$ cat config.mk
export PLATFORM = ihp-sg13g2
export DESIGN_NAME = alu_arbiter
export DESIGN_NICKNAME = d
export VERILOG_FILES = /design/src/rtl/alu_arbiter.sv
export SDC_FILE = /design/constraint.sdc
export NUM_CORES = 1
export LEC_CHECK = 0
export ABC_AREA = 0
export ABC_CLOCK_PERIOD_IN_PS = 1100
export BUFFER_PORTS_ARGS = -buffer_cell sg13g2_buf_2
export CAP_MARGIN = 20
export CORE_MARGIN = 35
export CORE_UTILIZATION = 49
export DETAILED_ROUTE_END_ITERATION = 6
export PLACE_DENSITY_LB_ADDON = 0.05
export SETUP_SLACK_MARGIN = 0.02
export SLEW_MARGIN = 10
export SYNTH_ARGS = -nofsm -noshare
export SYNTH_HDL_FRONTEND = slang
export SYNTH_SLANG_ARGS = --single-unit
$ cat constraint.sdc
create_clock -name clk -period 1.1 [get_ports clk]
set_input_delay 0.165 -clock clk [delete_from_list [all_inputs] [get_ports clk]]
set_output_delay 0.165 -clock clk [all_outputs]
set_load 0.005 [all_outputs]
$ cat src/rtl/alu_arbiter.sv
// alu_arbiter
// -----------
// Shares one fixed-latency ALU between two requesters. One operation is in
// flight at a time: it is accepted in IDLE, issued to the ALU from registers,
// the ALU latency is waited out in EXEC, and the captured result is offered
// back to the granted requester in RESP.
//
// Handshake rule (used on every request and response channel):
//   a transfer happens on a rising clk edge where valid and ready are both 1.
//   The sender holds valid and payload stable until that edge. ready may
//   depend combinationally on valid.
//
// Arbitration: round-robin by default. The winner on a tie is the requester
// that did not win last time. After reset, requester 0 wins the first tie.
// Define ALU_ARB_FIXED_PRIO_EN for fixed priority instead. In that build
// requester 0 always wins a tie. last_grant is still tracked but is not used.
//
// Ports
//   clk, resetn               clock and synchronous active-low reset
//   reqN_valid/ready          request handshake for requester N (0/1)
//   reqN_ctrl, reqN_a, reqN_b opcode and operands from requester N
//   rspN_valid/ready          response handshake for requester N
//   rspN_result               result for requester N (holds after handshake)
//   alu_ctrl, alu_a, alu_b    registered inputs to the shared ALU
//   alu_y                     ALU result, valid ALU_LATENCY cycles after inputs
//   busy                      1 in every state except IDLE
//   dbg_state_o               current FSM state (IDLE=0, EXEC=1, RESP=2)
module alu_arbiter #(
    parameter int ALU_LATENCY = 1,
    parameter int DATA_W      = 16,
    parameter int CTRL_W      = 4
) (
    input  logic              clk,
    input  logic              resetn,
    input  logic              req0_valid,
    output logic              req0_ready,
    input  logic [CTRL_W-1:0] req0_ctrl,
    input  logic [DATA_W-1:0] req0_a,
    input  logic [DATA_W-1:0] req0_b,
    output logic              rsp0_valid,
    input  logic              rsp0_ready,
    output logic [DATA_W-1:0] rsp0_result,
    input  logic              req1_valid,
    output logic              req1_ready,
    input  logic [CTRL_W-1:0] req1_ctrl,
    input  logic [DATA_W-1:0] req1_a,
    input  logic [DATA_W-1:0] req1_b,
    output logic              rsp1_valid,
    input  logic              rsp1_ready,
    output logic [DATA_W-1:0] rsp1_result,
    output logic [CTRL_W-1:0] alu_ctrl,
    output logic [DATA_W-1:0] alu_a,
    output logic [DATA_W-1:0] alu_b,
    input  logic [DATA_W-1:0] alu_y,
    output logic              busy,
    output logic [1:0]        dbg_state_o
);

    localparam logic [2:0] LAT = 3'(ALU_LATENCY);

    typedef enum logic [1:0] {
        IDLE = 2'd0,
        EXEC = 2'd1,
        RESP = 2'd2
    } state_t;

    state_t            state_q, state_d;
    logic [2:0]        cnt_q, cnt_d;
    logic              grant_q, grant_d;
    logic              last_grant_q, last_grant_d;
    logic [CTRL_W-1:0] alu_ctrl_q, alu_ctrl_d;
    logic [DATA_W-1:0] alu_a_q, alu_a_d;
    logic [DATA_W-1:0] alu_b_q, alu_b_d;
    logic [DATA_W-1:0] rsp0_result_q, rsp0_result_d;
    logic [DATA_W-1:0] rsp1_result_q, rsp1_result_d;

    logic              any_valid;
    logic              win;

    // Winner selection. With only one requester valid, that requester wins
    // in both builds.
    always_comb begin
        any_valid = req0_valid | req1_valid;
        if (req0_valid && req1_valid) begin
`ifdef ALU_ARB_FIXED_PRIO_EN
            win = 1'b0;
`else
            win = ~last_grant_q;
`endif
        end else begin
            win = req1_valid;
        end
    end

    always_comb begin
        state_d       = state_q;
        cnt_d         = cnt_q;
        grant_d       = grant_q;
        last_grant_d  = last_grant_q;
        alu_ctrl_d    = alu_ctrl_q;
        alu_a_d       = alu_a_q;
        alu_b_d       = alu_b_q;
        rsp0_result_d = rsp0_result_q;
        rsp1_result_d = rsp1_result_q;
        req0_ready    = 1'b0;
        req1_ready    = 1'b0;
        rsp0_valid    = 1'b0;
        rsp1_valid    = 1'b0;

        unique case (state_q)
            IDLE: begin
                // ready is gated by resetn so that no transfer is signalled
                // on an edge where the registers are being reset.
                if (any_valid && resetn) begin
                    req0_ready   = ~win;
                    req1_ready   = win;
                    alu_ctrl_d   = win ? req1_ctrl : req0_ctrl;
                    alu_a_d      = win ? req1_a    : req0_a;
                    alu_b_d      = win ? req1_b    : req0_b;
                    grant_d      = win;
                    last_grant_d = win;
                    cnt_d        = LAT;
                    state_d      = EXEC;
                end
            end
            EXEC: begin
                // Loading LAT and counting down to 0 makes EXEC last LAT+1
                // cycles. alu_y has been valid for at least one cycle by the
                // time it is sampled.
                if (cnt_q != 3'd0) begin
                    cnt_d = cnt_q - 3'd1;
                end else begin
                    if (grant_q) rsp1_result_d = alu_y;
                    else         rsp0_result_d = alu_y;
                    state_d = RESP;
                end
            end
            RESP: begin
                rsp0_valid = ~grant_q;
                rsp1_valid = grant_q;
                if (grant_q ? rsp1_ready : rsp0_ready) state_d = IDLE;
            end
            default: state_d = IDLE;
        endcase
    end

    always_ff @(posedge clk) begin
        if (!resetn) begin
            state_q       <= IDLE;
            cnt_q         <= 3'd0;
            grant_q       <= 1'b0;
            last_grant_q  <= 1'b1;
            alu_ctrl_q    <= '0;
            alu_a_q       <= '0;
            alu_b_q       <= '0;
            rsp0_result_q <= '0;
            rsp1_result_q <= '0;
        end else begin
            state_q       <= state_d;
            cnt_q         <= cnt_d;
            grant_q       <= grant_d;
            last_grant_q  <= last_grant_d;
            alu_ctrl_q    <= alu_ctrl_d;
            alu_a_q       <= alu_a_d;
            alu_b_q       <= alu_b_d;
            rsp0_result_q <= rsp0_result_d;
            rsp1_result_q <= rsp1_result_d;
        end
    end

    assign alu_ctrl    = alu_ctrl_q;
    assign alu_a       = alu_a_q;
    assign alu_b       = alu_b_q;
    assign rsp0_result = rsp0_result_q;
    assign rsp1_result = rsp1_result_q;
    assign busy        = (state_q != IDLE);
    assign dbg_state_o = state_q;

endmodule

# Word level (Yosys, flattened, before mapping)
# Index checks and enable logic that the tools add are counted.
[totals] ff_bits=75 mem_count=0 wordCells=50 latchBits=0 ramBits=0 output_inout_bits=75 rom_bits=0
[classes] bitwise=5 muxes=18 n_mul=0 addsub=1 n_eq_ne=6 div_mod_pow=0 n_reduce_logical=11 magnitude_cmp=0 shifts=0
[op_table] operator="$mux W16" n=2
[op_table] operator="$reduce_and A3 Y1" n=4
[op_table] operator="$mux W1" n=8
[op_table] operator="$ne A2 B2 Y1 const B" n=4
[op_table] operator="$mux W2" n=3
[op_table] operator="$mux W3" n=2
[op_table] operator="$pmux W2 S3" n=1
[op_table] operator="$pmux W3 S2" n=1
[op_table] operator="$mux W4" n=1
[op_table] operator="$not A1 Y1" n=4
[op_table] operator="$reduce_bool A2 Y1" n=2
[op_table] operator="$reduce_bool A3 Y1" n=1
[op_table] operator="$sub A3 B1 Y3 const B" n=1
[op_table] operator="$eq A2 B1 Y1 const B" n=1
[op_table] operator="$eq A2 B2 Y1 const B" n=1
[op_table] operator="$logic_and A1 B1 Y1" n=2
[op_table] operator="$logic_not A2 Y1" n=1
[op_table] operator="$reduce_and A2 Y1" n=1
[op_table] operator="$or A1 B1 Y1" n=1

# Depth between registers and ports, before layout
# Gate-level depths: netlist of run 1.
[depth] depth_word=5 mapped_depth=7 ltp_nobuf=4

# Worst setup path after synthesis of run 1
# Ideal clock, no wire load.
[synth_path] path_kind="reg2reg" startpoint="register state_q[0], in the netlist dbg_state_o[0]" endpoint="register rsp0_result_q[4], in the netlist rsp0_result[4]" arrival_ps=787 stages_incl_launch_ff=7 n_path_buf=2 setup_slack_ps=192 cell_sequence="dfrbpq_1 -> nor2b_2 -> nand3b_1 -> buf_4 -> buf_8 -> nand3_1 -> o21ai_1"
[synth_via] elab_chain_cells=2
[synth_lines] item="start: declaration" line_no="67" source="state_t state_q, state_d;"
[synth_lines] item="start signal: assignment" line_no="159" source="state_q <= state_d;"
[synth_lines] item="$eq A2 B1 Y1" line_no="110" source="unique case (state_q)"
[synth_lines] item="$reduce_and A3 Y1 (no source line)"
[synth_lines] item="end signal: assignment" line_no="166" source="rsp0_result_q <= rsp0_result_d;"
[synth_lines] item="end: declaration" line_no="74" source="logic [DATA_W-1:0] rsp0_result_q, rsp0_result_d;"
# No other way between the ends.
# A chain may end at the register's enable or synchronous reset.

# Worst setup path after layout of run 1
[layout_path] startpoint="register state_q[1], in the netlist dbg_state_o[1]" endpoint="output req0_ready"
[layout_via] elab_chain_cells=2
[layout_lines] item="$logic_not A2 Y1" line_no="110"
[layout_lines] item="$mux W1" line_no="110"
[layout_lines] item="end: declaration" line_no="36" source="output logic req0_ready,"
# No other way between the ends.

==> results of run 1 <==
## power by group through the flow
stage	Clock (uW)	Combinational (uW)	Sequential, uW
final	1830	973	4040
after global routing	1980	1070	4050
after CTS	1870	911	4040
after floorplan	0	438	4060
after detailed placement	0	825	4070
after global placement	0	807	4070
## cell families after synthesis
logic type	count (synthesis)	share of synthesized area
and+or+nand+nor	115	0.148
DFF	75	0.563
muxes	1	0.00278
AOI/OAI and AO/OA	146	0.203
other	1	0.00111
buffers and inverters	37	0.0822
## cells in the mapped netlist
cell / count / area share
a21oi_1: 76 / 0.11
dfrbpq_1: 75 / 0.56
o21ai_1: 69 / 0.096
nand2_1: 58 / 0.064
nand3_1: 35 / 0.049
buf_8: 13 / 0.047
buf_1: 10 / 0.011
buf_4: 7 / 0.016
buf_2: 5 / 0.0069
nor2_1: 4 / 0.0044
nor2b_1: 4 / 0.0056
and2_1: 2 / 0.0028
inv_1: 2 / 0.0017
nand2b_1: 2 / 0.0028
nor3_2: 2 / 0.0050
a22oi_1: 1 / 0.0017
and4_1: 1 / 0.0022
mux2_1: 1 / 0.0028
nand2b_2: 1 / 0.0022
nand3b_1: 1 / 0.0019
nor2_2: 1 / 0.0017
nor2b_2: 1 / 0.0019
nor3_1: 1 / 0.0014
or2_1: 1 / 0.0014
or3_1: 1 / 0.0019
tiehi: 1 / 0.0011
## critical path, delay by kind of cell (launching register included)
kind / cells / cell delay [ns]
simple gates: 3 / 0.33
buf+inv: 2 / 0.17
flops: 1 / 0.18
## state kept, by name (all words and copies together) (netlist names)
name,flops
cnt_q,3
rsp0_result,16
last_grant_q,1
rsp1_result,16
dbg_state_o,2
grant_q,1
alu_a,16
alu_b,16
alu_ctrl,4
## layout by cell type (no fill, tap or decap), types with 2 or more instances in the layout
master,count
a21oi_1,73
a21oi_2,3
buf_1,42
buf_2,180
buf_4,6
buf_8,28
dfrbpq_1,73
dfrbpq_2,2
dlygate4sd3_1,28
inv_1,6
nand2_1,57
nand2b_1,2
nand3_1,35
nor2_1,3
nor2_2,2
nor2b_1,3
nor2b_2,2
nor3_2,2
o21ai_1,69
tiehi,75
## layout make-up
| cell class | count | area (um^2) |
|---|---|---|
| Tie cell | 75 | 544 |
| Inverter | 2 | 12.7 |
| Timing Repair Buffer | 267 | 2750 |
| Sequential cell | 75 | 3680 |
| Fill cell | 556 | 2880 |
| Clock inverter | 5 | 27.2 |
| Multi-Input combinational cell | 262 | 2340 |
| Clock buffer | 17 | 392 |
## routing by layer
metal | part of all wire | wire, um | global-route usage | vias up
Metal1 | - | - | - | 1940
Metal2 | 0.52 | 10600 | 0.181 | 1705
Metal3 | 0.45 | 9060 | 0.123 | 113
Metal4 | 0.033 | 671 | 0.00359 | 2
Metal5 | 0.0024 | 48 | 0 | -
## per-stage QoR
stage / hold WS [ns] / utilization / cell area [um^2] / TNS (ns)
finish: 0.0187 / 0.772 / 9750 / -0.266
global route: 0.00385 / 0.772 / 9750 / -0.471
CTS: 0.000169 / 0.757 / 9550 / -0.334
detailed placement: 0.281 / 0.684 / 8630 / 0
global placement: 0.275 / 0.684 / 8630 / 0
floorplan: 0.267 / - / 7070 / 0
## worst min path at each step
stage | start | endpoint | slack (ns) | cells after the start
final | req1_ctrl[1] | alu_ctrl[1] | 0.02 | 3
after detailed placement | rsp0_result[15] | rsp0_result[15] | 0.28 | 2
after global routing | req1_a[7] | alu_a[7] | 0.004 | 3
after floorplan | req1_b[0] | alu_b[0] | 0.27 | 2
after CTS | req1_a[6] | alu_a[6] | 0.0002 | 3
after global placement | rsp0_result[8] | rsp0_result[8] | 0.28 | 2
## timing repair
item,4_1_cts,5_1_grt
setup endpoints to repair,4,41
setup buffers,9,5
gates resized for setup,12,19
hold endpoints to repair,24,4
hold buffers,24,4
pin swaps,3,3
==> metrics.yaml, run 1 <==
nNetsFinal: 794
tightest_slew_ns: 0.187
ys_seq_area_frac: 0.563
drtIter0Drc: 195
drive_gt1_frac: 0.326
grt_pass1_vias: 3869
drt-total-wl_mm: 20.3
ff2ff_path_depth: 8
rows: 29
p_comb_frac: 0.142
maxSlewHeadroom: 0.925
instances_no_fill: 703
cts_tree: "done"
insertion_delay_ns: 0.33
crit_path_start: "dbg_state_o[1]"
maxSlewViolCount: 0
end_kind: "output port"
internal_power_uw: 5560
fmax_ghz: 0.849
vias: 3760
place_inst: 642
gp_congestion: 0.587
vias_per_cell: 5.35
swShare: 0.188
maxCapViolations: 0
syn_to_final_growth_pct: 49.2
synth_area_um2: 6530
period_share: 1.07
syn_avg_cell_area_um2: 17.4
critPathKind: "reg2out"
ir_worst_vdd_v: 0.00835
drv_fanout: 1
critPathArrivalTime_ns: 1.01
start_kind: "register"
critPathMaxStageDelay_ns: 0.18
synth_cells: 375
numPortBuffers: 168
path_cells: "nand2b_2 > or3_1 > buf_8 > nor2_2 > buf_2"
setup.worst_path.end: "req0_ready"
grt_pass1_wl_mm: 27.9
p_per_area_nw_per_um2: 703
drc: 0
p_seq_frac: 0.590
clk_path_buf_depth: 2
ys_ff_latch: 75
rsz0062_at_grt: "true"
clock-root-buffer: "buf_4"
skew_ns: 0.00417
r2r_slack_ns: 0.04
antennaDiodeCount: 0
crit_fanout: 3
die_h_um: 185
antenna_left: 0
coreArea_um2: 12600
dp_hpwl_mm: 16.1
ys_warn_count: 1
dr.pass1.iters: 4
cts.clk_slew.worst_paths_ns: 0.03
fin_total_pwr_uw: 6850
hold_path_class: "in2reg"
switching_power_uw: 1290
design.die.area_um2: 34400
min_period_ns: 1.18
post-place-ws_ns: 0.0372
grtUsageTotal: 0.0753
die_x_um: 185
p_leak_uw: 0.255
wl_per_cell_um: 28.9
status: "finished, violations left"
start_util: 0.517
failed_checks: "fanout limit, setup timing"
slowest_stage: "dfrbpq_2"
finalHoldViolations: 0
synthDistinctLibCells: 26
antenna_found_initial: 0
power_frac_clock: 0.268
h-tree-depth: 4
worst_r2r_startpoint: "dbg_state_o[1]"
crit_required_ns: 0.94
finalSetupViolations: 4
tap_cells: 0
setup_ws_ns: -0.0783
cts_buffers: 17
rr_endpoint: "alu_b[2]"
pin_count: 169
clkSinkCount: 75
grt_max_degree: 17
overflow: 0
No activity file was read; power rests on OpenSTA's default activity.
==> run 2, diff against run 1 <==
--- a/config.mk
+++ b/config.mk
@@ -7,12 +7,13 @@
 export LEC_CHECK = 0
 export ABC_AREA = 0
 export ABC_CLOCK_PERIOD_IN_PS = 1100
-export BUFFER_PORTS_ARGS = -buffer_cell sg13g2_buf_2
 export CAP_MARGIN = 20
 export CORE_MARGIN = 35
-export CORE_UTILIZATION = 49
+export CORE_UTILIZATION = 31
 export DETAILED_ROUTE_END_ITERATION = 6
+export DONT_BUFFER_PORTS = 1
 export PLACE_DENSITY_LB_ADDON = 0.05
+export REMOVE_ABC_BUFFERS = 1
 export SETUP_SLACK_MARGIN = 0.02
 export SLEW_MARGIN = 10
 export SYNTH_ARGS = -nofsm -noshare
==> metrics.yaml, run 2 (synthesis gave the netlist of run 1 again) <==
numPortBuffers: 0  # -100%
p_comb_frac: 0.097  # -0.045
switching_power_uw: 1420  # +10%
start_kind: "register"
placed_area_um2: 7010  # -19%
drt-total-wl_mm: 19.3  # -5.2%
p_seq_frac: 0.512  # -0.078
status: "finished, violations left"
cts_tree: "done"
p_leak_uw: 0.767  # +200%
p_per_area_nw_per_um2: 870  # +24%
maxCapViolations: 0  # unchanged
final_util: 0.453  # -0.318
h-tree-depth: 4  # unchanged
slowest_stage: "dfrbpq_2"
dp_hpwl_mm: 15.1  # -5.9%
finalSetupViolations: 2  # -2
clkSinkCount: 75  # unchanged
skew_ns: 0.00529  # +0.00112 ns
cts_buffers: 17  # unchanged
wl_metal2_mm: 9.47  # -10%
cts.clk_slew.worst_paths_ns: 0.03  # about the same
fmax_ghz: 0.867  # +2.1%
path_cells: "nand2b_2 > buf_2 > nor3_2 > buf_8 > nand2_2 > inv_2"
drtIter0Drc: 133  # -32%
finalHoldViolations: 30  # +30
syn_to_final_growth_pct: 40.7
antenna_found_initial: 0  # unchanged
layout_common_cells: "tiehi (75), dfrbpq_1 (74), o21ai_1 (69), a21oi_1 (69), dlygate4sd3_1 (58)"
grt_max_degree: 88  # +71
final_common_cell: "tiehi"
gp_congestion: 0.561  # -4.4%
end_kind: "output port"
critPathArrivalTime_ns: 0.99  # -0.02 ns
tightest_slew_ns: 0.194  # +0.00673 ns
rsz0062_at_grt: "true"
route.metal4.wl_um: 60  # -91%
hold_slack_ns: -0.0217  # -0.0404 ns
crit_required_ns: 0.94  # about the same
clock-root-buffer: "buf_8"
critPathKind: "reg2out"
min_period_ns: 1.15  # -0.0248 ns
period_share: 1.05  # -0.0225
pin_count: 169  # unchanged
maxSlewViolCount: 0  # unchanged
dr.pass1.iters: 4  # unchanged
overflow: 0  # unchanged
grtUsageTotal: 0.0542  # -0.0211
rows: 37  # +28%
nNetsFinal: 646  # -19%
ir_worst_vdd_v: 0.00482  # -42%
design.die.area_um2: 46300  # +35%
vias_per_cell: 5.59  # +4.4%
clk_path_buf_depth: 2  # unchanged
finalInstanceArea_um2: 9190  # -5.7%
wl_per_cell_um: 34.7  # +20%
setup_ws_ns: -0.0535  # +0.0248 ns
insertion_delay_ns: 0.30  # -0.03 ns
critPathMaxStageDelay_ns: 0.18  # about the same
antenna_left: 0  # unchanged
coreArea_um2: 20300  # +61%
tap_cells: 0  # unchanged
power_frac_clock: 0.391  # +0.123
maxSlewHeadroom: 0.923  # -0.00269
internal_power_uw: 6570  # +18%
crit_family: "simple AND/OR/NAND/NOR gates"
failed_checks: "hold timing, fanout limit, setup timing"
drc: 0  # unchanged
routed-wl-metal3_mm: 9.74  # +7.5%
antennaDiodeCount: 0  # unchanged
grt_pass1_vias: 3206  # -17%
die_x_um: 215  # +16%
swShare: 0.178  # -0.0102
drive_gt1_frac: 0.126  # -0.200
crit_fanout: 2  # -1
vias: 3100  # -18%
hold_path_class: "in2reg"
drv_fanout: 1  # unchanged
die_h_um: 215  # +16%
grt_pass1_wl_mm: 26.3  # -5.9%
crit_buf_inv: 3  # +1
start_util: 0.322  # -0.195
==> run 2: cell types whose count changed in the layout (fill, tap and decap cells not counted), moves of 4 or more <==
cell,previous run,this run
buf_2,180,6
buf_1,42,27
buf_16,0,17
a21oi_2,3,7
buf_8,28,21
dlygate4sd3_1,28,58
a21oi_1,73,69
==> run 2: timing repair <==
| item | CTS | global route |
|---|---|---|
| endpoints found under the setup margin | 4 | 42 |
| resized for setup | 31 | 22 |
| setup buffers | 15 | 4 |
| gates cloned | 0 | 0 |
| hold buffers | 51 | 7 |
| hold endpoints to repair | 65 | 9 |
| pin swaps | 4 | 7 |
==> run 2: per-layer routing <==
layer	share of wire	vias up	GRT usage
Metal3	0.51	21	0.0978
Metal2	0.49	1422	0.121
Metal5	0	-	0
Metal4	0.0031	0	0
Metal1	-	1657	-
==> run 2: final timing paths <==
| check | start | depth (start not counted) | slack, ns | end |
|---|---|---|---|---|
| worst min-delay path | resetn | 2 | -0.02 | alu_ctrl[0] |
| worst min register to register | rsp0_result[15] | 2 | 0.31 | rsp0_result[15] |
| worst max register to register | dbg_state_o[1] | 8 | 0.04 | alu_b[7] |
| worst max-delay path | dbg_state_o[1] | 6 | -0.05 | req1_ready |
==> run 2: through the flow <==
step	power, uW	setup TNS, ns	setup slack, ns	cells
2_1_floorplan	4360	-19.26	-0.357	414
3_3_place_gp	4640	0	0.102	457
3_5_place_dp	4640	0	0.0666	457
4_1_cts	8030	-0.170	-0.0808	545
5_1_grt	8290	-0.717	-0.113	555
6_report	8000	-0.0739	-0.0535	555
==> run 2: final cells by class <==
type	count	area (um^2)
clock buffers	17	749
clock inverters	5	27.2
fillers	1182	11100
inverters	2	12.7
multi-input cells	262	2370
flip-flops and latches	75	3680
tie cells	75	544
repair buffers	119	1820
==> run 2: power by group through the flow <==
| stage | logic [uW] | clock network [uW] | registers, uW |
|---|---|---|---|
| 6_report | 776 | 3130 | 4090 |
| 3_3_place_gp | 495 | 0 | 4140 |
| 4_1_cts | 718 | 3190 | 4110 |
| 3_5_place_dp | 496 | 0 | 4140 |
| 5_1_grt | 852 | 3310 | 4130 |
| 2_1_floorplan | 298 | 0 | 4060 |
==> run 3, diff against run 2 <==
--- a/config.mk
+++ b/config.mk
@@ -9,7 +9,7 @@
 export ABC_CLOCK_PERIOD_IN_PS = 1100
 export CAP_MARGIN = 20
 export CORE_MARGIN = 35
-export CORE_UTILIZATION = 31
+export CORE_UTILIZATION = 61
 export DETAILED_ROUTE_END_ITERATION = 6
 export DONT_BUFFER_PORTS = 1
 export PLACE_DENSITY_LB_ADDON = 0.05
==> metrics.yaml, run 3 (synthesis gave the netlist of run 1 again) <==
status: "finished, violations left"
failed_checks: "fanout limit, setup timing"
tightest_slew_ns: 0.227  # +0.0329 ns
nFillCells: 184  # -84%
vias_per_cell: 7.02  # +26%
die_h_um: 173  # -19%
vias: 4271  # +38%
finalHoldViolations: 0  # -100%
drive_gt1_frac: 0.137  # +0.0104
coreArea_um2: 10100  # -50%
maxSlewViolCount: 0  # unchanged
ff2ff_path_depth: 9  # +1
final_common_cell: "dlygate4sd3_1"
die_x_um: 173  # -19%
numPortBuffers: 0  # unchanged
min-delay-start: "req0_b[11]"
final_util: 0.946  # +0.493
min_period_ns: 1.24  # +0.0863 ns
wl_per_cell_um: 43.4  # +25%
antennaDiodeCount: 0  # unchanged
period_share: 1.13  # +0.0785
insertion_delay_ns: 0.33  # +0.03 ns
whs_endpoint: "alu_b[11]"
swShare: 0.204  # +0.0262
p_per_area_nw_per_um2: 728  # -16%
p_leak_uw: 0.149  # -81%
grt_pass1_vias: 3742  # +17%
start_util: 0.644  # +0.322
clkSinkCount: 75  # unchanged
clock-root-buffer: "buf_4"
antenna_left: 0  # unchanged
overflow: 0  # unchanged
grt_pass1_wl_mm: 32.1  # +22%
dr.pass1.iters: 5  # +1
tap_cells: 0  # unchanged
internal_power_uw: 5560  # -15%
drtIter0Drc: 426  # +220%
rr_endpoint: "alu_a[1]"
crit_required_ns: 0.94  # about the same
cts.clk_slew.worst_paths_ns: 0.03  # about the same
pin_count: 169  # unchanged
fmax_ghz: 0.807  # -7.0%
start_kind: "register"
worst_r2r_startpoint: "dbg_state_o[1]"
clk_path_buf_depth: 2  # unchanged
antenna_found_initial: 0  # unchanged
rows: 26  # -30%
whs_path_depth: 2  # unchanged
cts_tree: "done"
design.die.area_um2: 30100  # -35%
grtUsageTotal: 0.0981  # +0.0440
power_frac_clock: 0.269  # -0.122
critPathKind: "reg2out"
cts_buffers: 17  # unchanged
drv_fanout: 1  # unchanged
ir_worst_vdd_v: 0.0246  # +410%
rsz0062_at_grt: "true"
end_kind: "output port"
r2r_slack_ns: -0.11  # -0.15 ns
crit_fanout: 8  # +6
maxCapViolations: 0  # unchanged
maxSlewHeadroom: 0.909  # -0.0131
skew_ns: 0.00389  # -0.00141 ns
fin_total_pwr_uw: 6980  # -13%
nNetsFinal: 699  # +8.2%
gp_congestion: 0.592  # +5.5%
layout_common_cells: "dlygate4sd3_1 (104), tiehi (75), dfrbpq_1 (73)"
critPathArrivalTime_ns: 1.07  # +0.08 ns
grt_max_degree: 25  # -72%
p_seq_frac: 0.588  # +0.076
hold_path_class: "in2reg"
finalSetupViolations: 28  # +26
p_comb_frac: 0.143  # +0.046
drc: 0  # unchanged
h-tree-depth: 4  # unchanged
dp_hpwl_mm: 14.1  # -6.6%
syn_to_final_growth_pct: 46.9
switching_power_uw: 1430  # +0.16%
setup_ws_ns: -0.140  # -0.0863 ns
drt-total-wl_mm: 26.4  # +37%
[run 3: worst max-delay path, cell delays in order, from the launching register on]
cell and delay [ns]:
dfrbpq_1 0.19, nand2_1 0.09, and2_2 0.14, buf_8 0.10, buf_2 0.12, nor2_2 0.11
[run 3: worst max-delay path by stage]
stage              startpoint  slack [ns]              end  cells past startpoint
6_report         last_grant_q       -0.14       req0_ready                      5
5_1_grt          last_grant_q       -0.22       req0_ready                      5
4_1_cts        dbg_state_o[1]       -0.14       req0_ready                      5
3_5_place_dp   dbg_state_o[1]        0.09         alu_b[3]                      6
3_3_place_gp   dbg_state_o[0]        0.11  rsp0_result[10]                      6
2_1_floorplan  dbg_state_o[0]       -0.36   rsp0_result[0]                      4
[run 3: final cells by class]
type	instances	area, um^2	share of cell area
sequential	75	3680	0.383
timing repair buffer	172	2500	0.261
multi-input combinational	262	2440	0.254
tie	75	544	0.0567
clock buffer	17	392	0.0408
clock inverter	5	27.2	0.00284
inverter	2	12.7	0.00132
[run 3: per-stage QoR]
step	cell area [um^2]	TNS, ns	cells	worst slack, ns	hold slack [ns]
final	9590	-1.53	608	-0.140	0.0140
after CTS	9120	-0.633	584	-0.136	-0.0341
after floorplan	6540	-19.26	414	-0.357	0.252
after global routing	9590	-2.61	608	-0.224	0.00257
after global placement	6950	0	455	0.112	0.268
after detailed placement	6950	0	455	0.0893	0.273
[run 3: layer usage]
metal	up-vias	routed length, um	GRT usage
Metal5	-	23	0
Metal4	10	3000	0.00815
Metal3	412	10900	0.145
Metal2	2095	12500	0.252
Metal1	1754	-	-
[run 3: what timing repair did]
item | CTS | global route
hold buffers | 101 | 4
hold endpoints to repair | 68 | 9
pin swaps | 3 | 10
gates resized for setup | 13 | 45
setup buffers | 6 | 12
setup endpoints to repair | 4 | 53
[run 3: power groups by stage]
stage          sequential (uW)  clock [uW]  combinational [uW]
2_1_floorplan             4060           0                 298
4_1_cts                   4100        1840                 756
3_3_place_gp              4130           0                 460
5_1_grt                   4130        1960                1050
6_report                  4110        1880                 996
3_5_place_dp              4140           0                 472
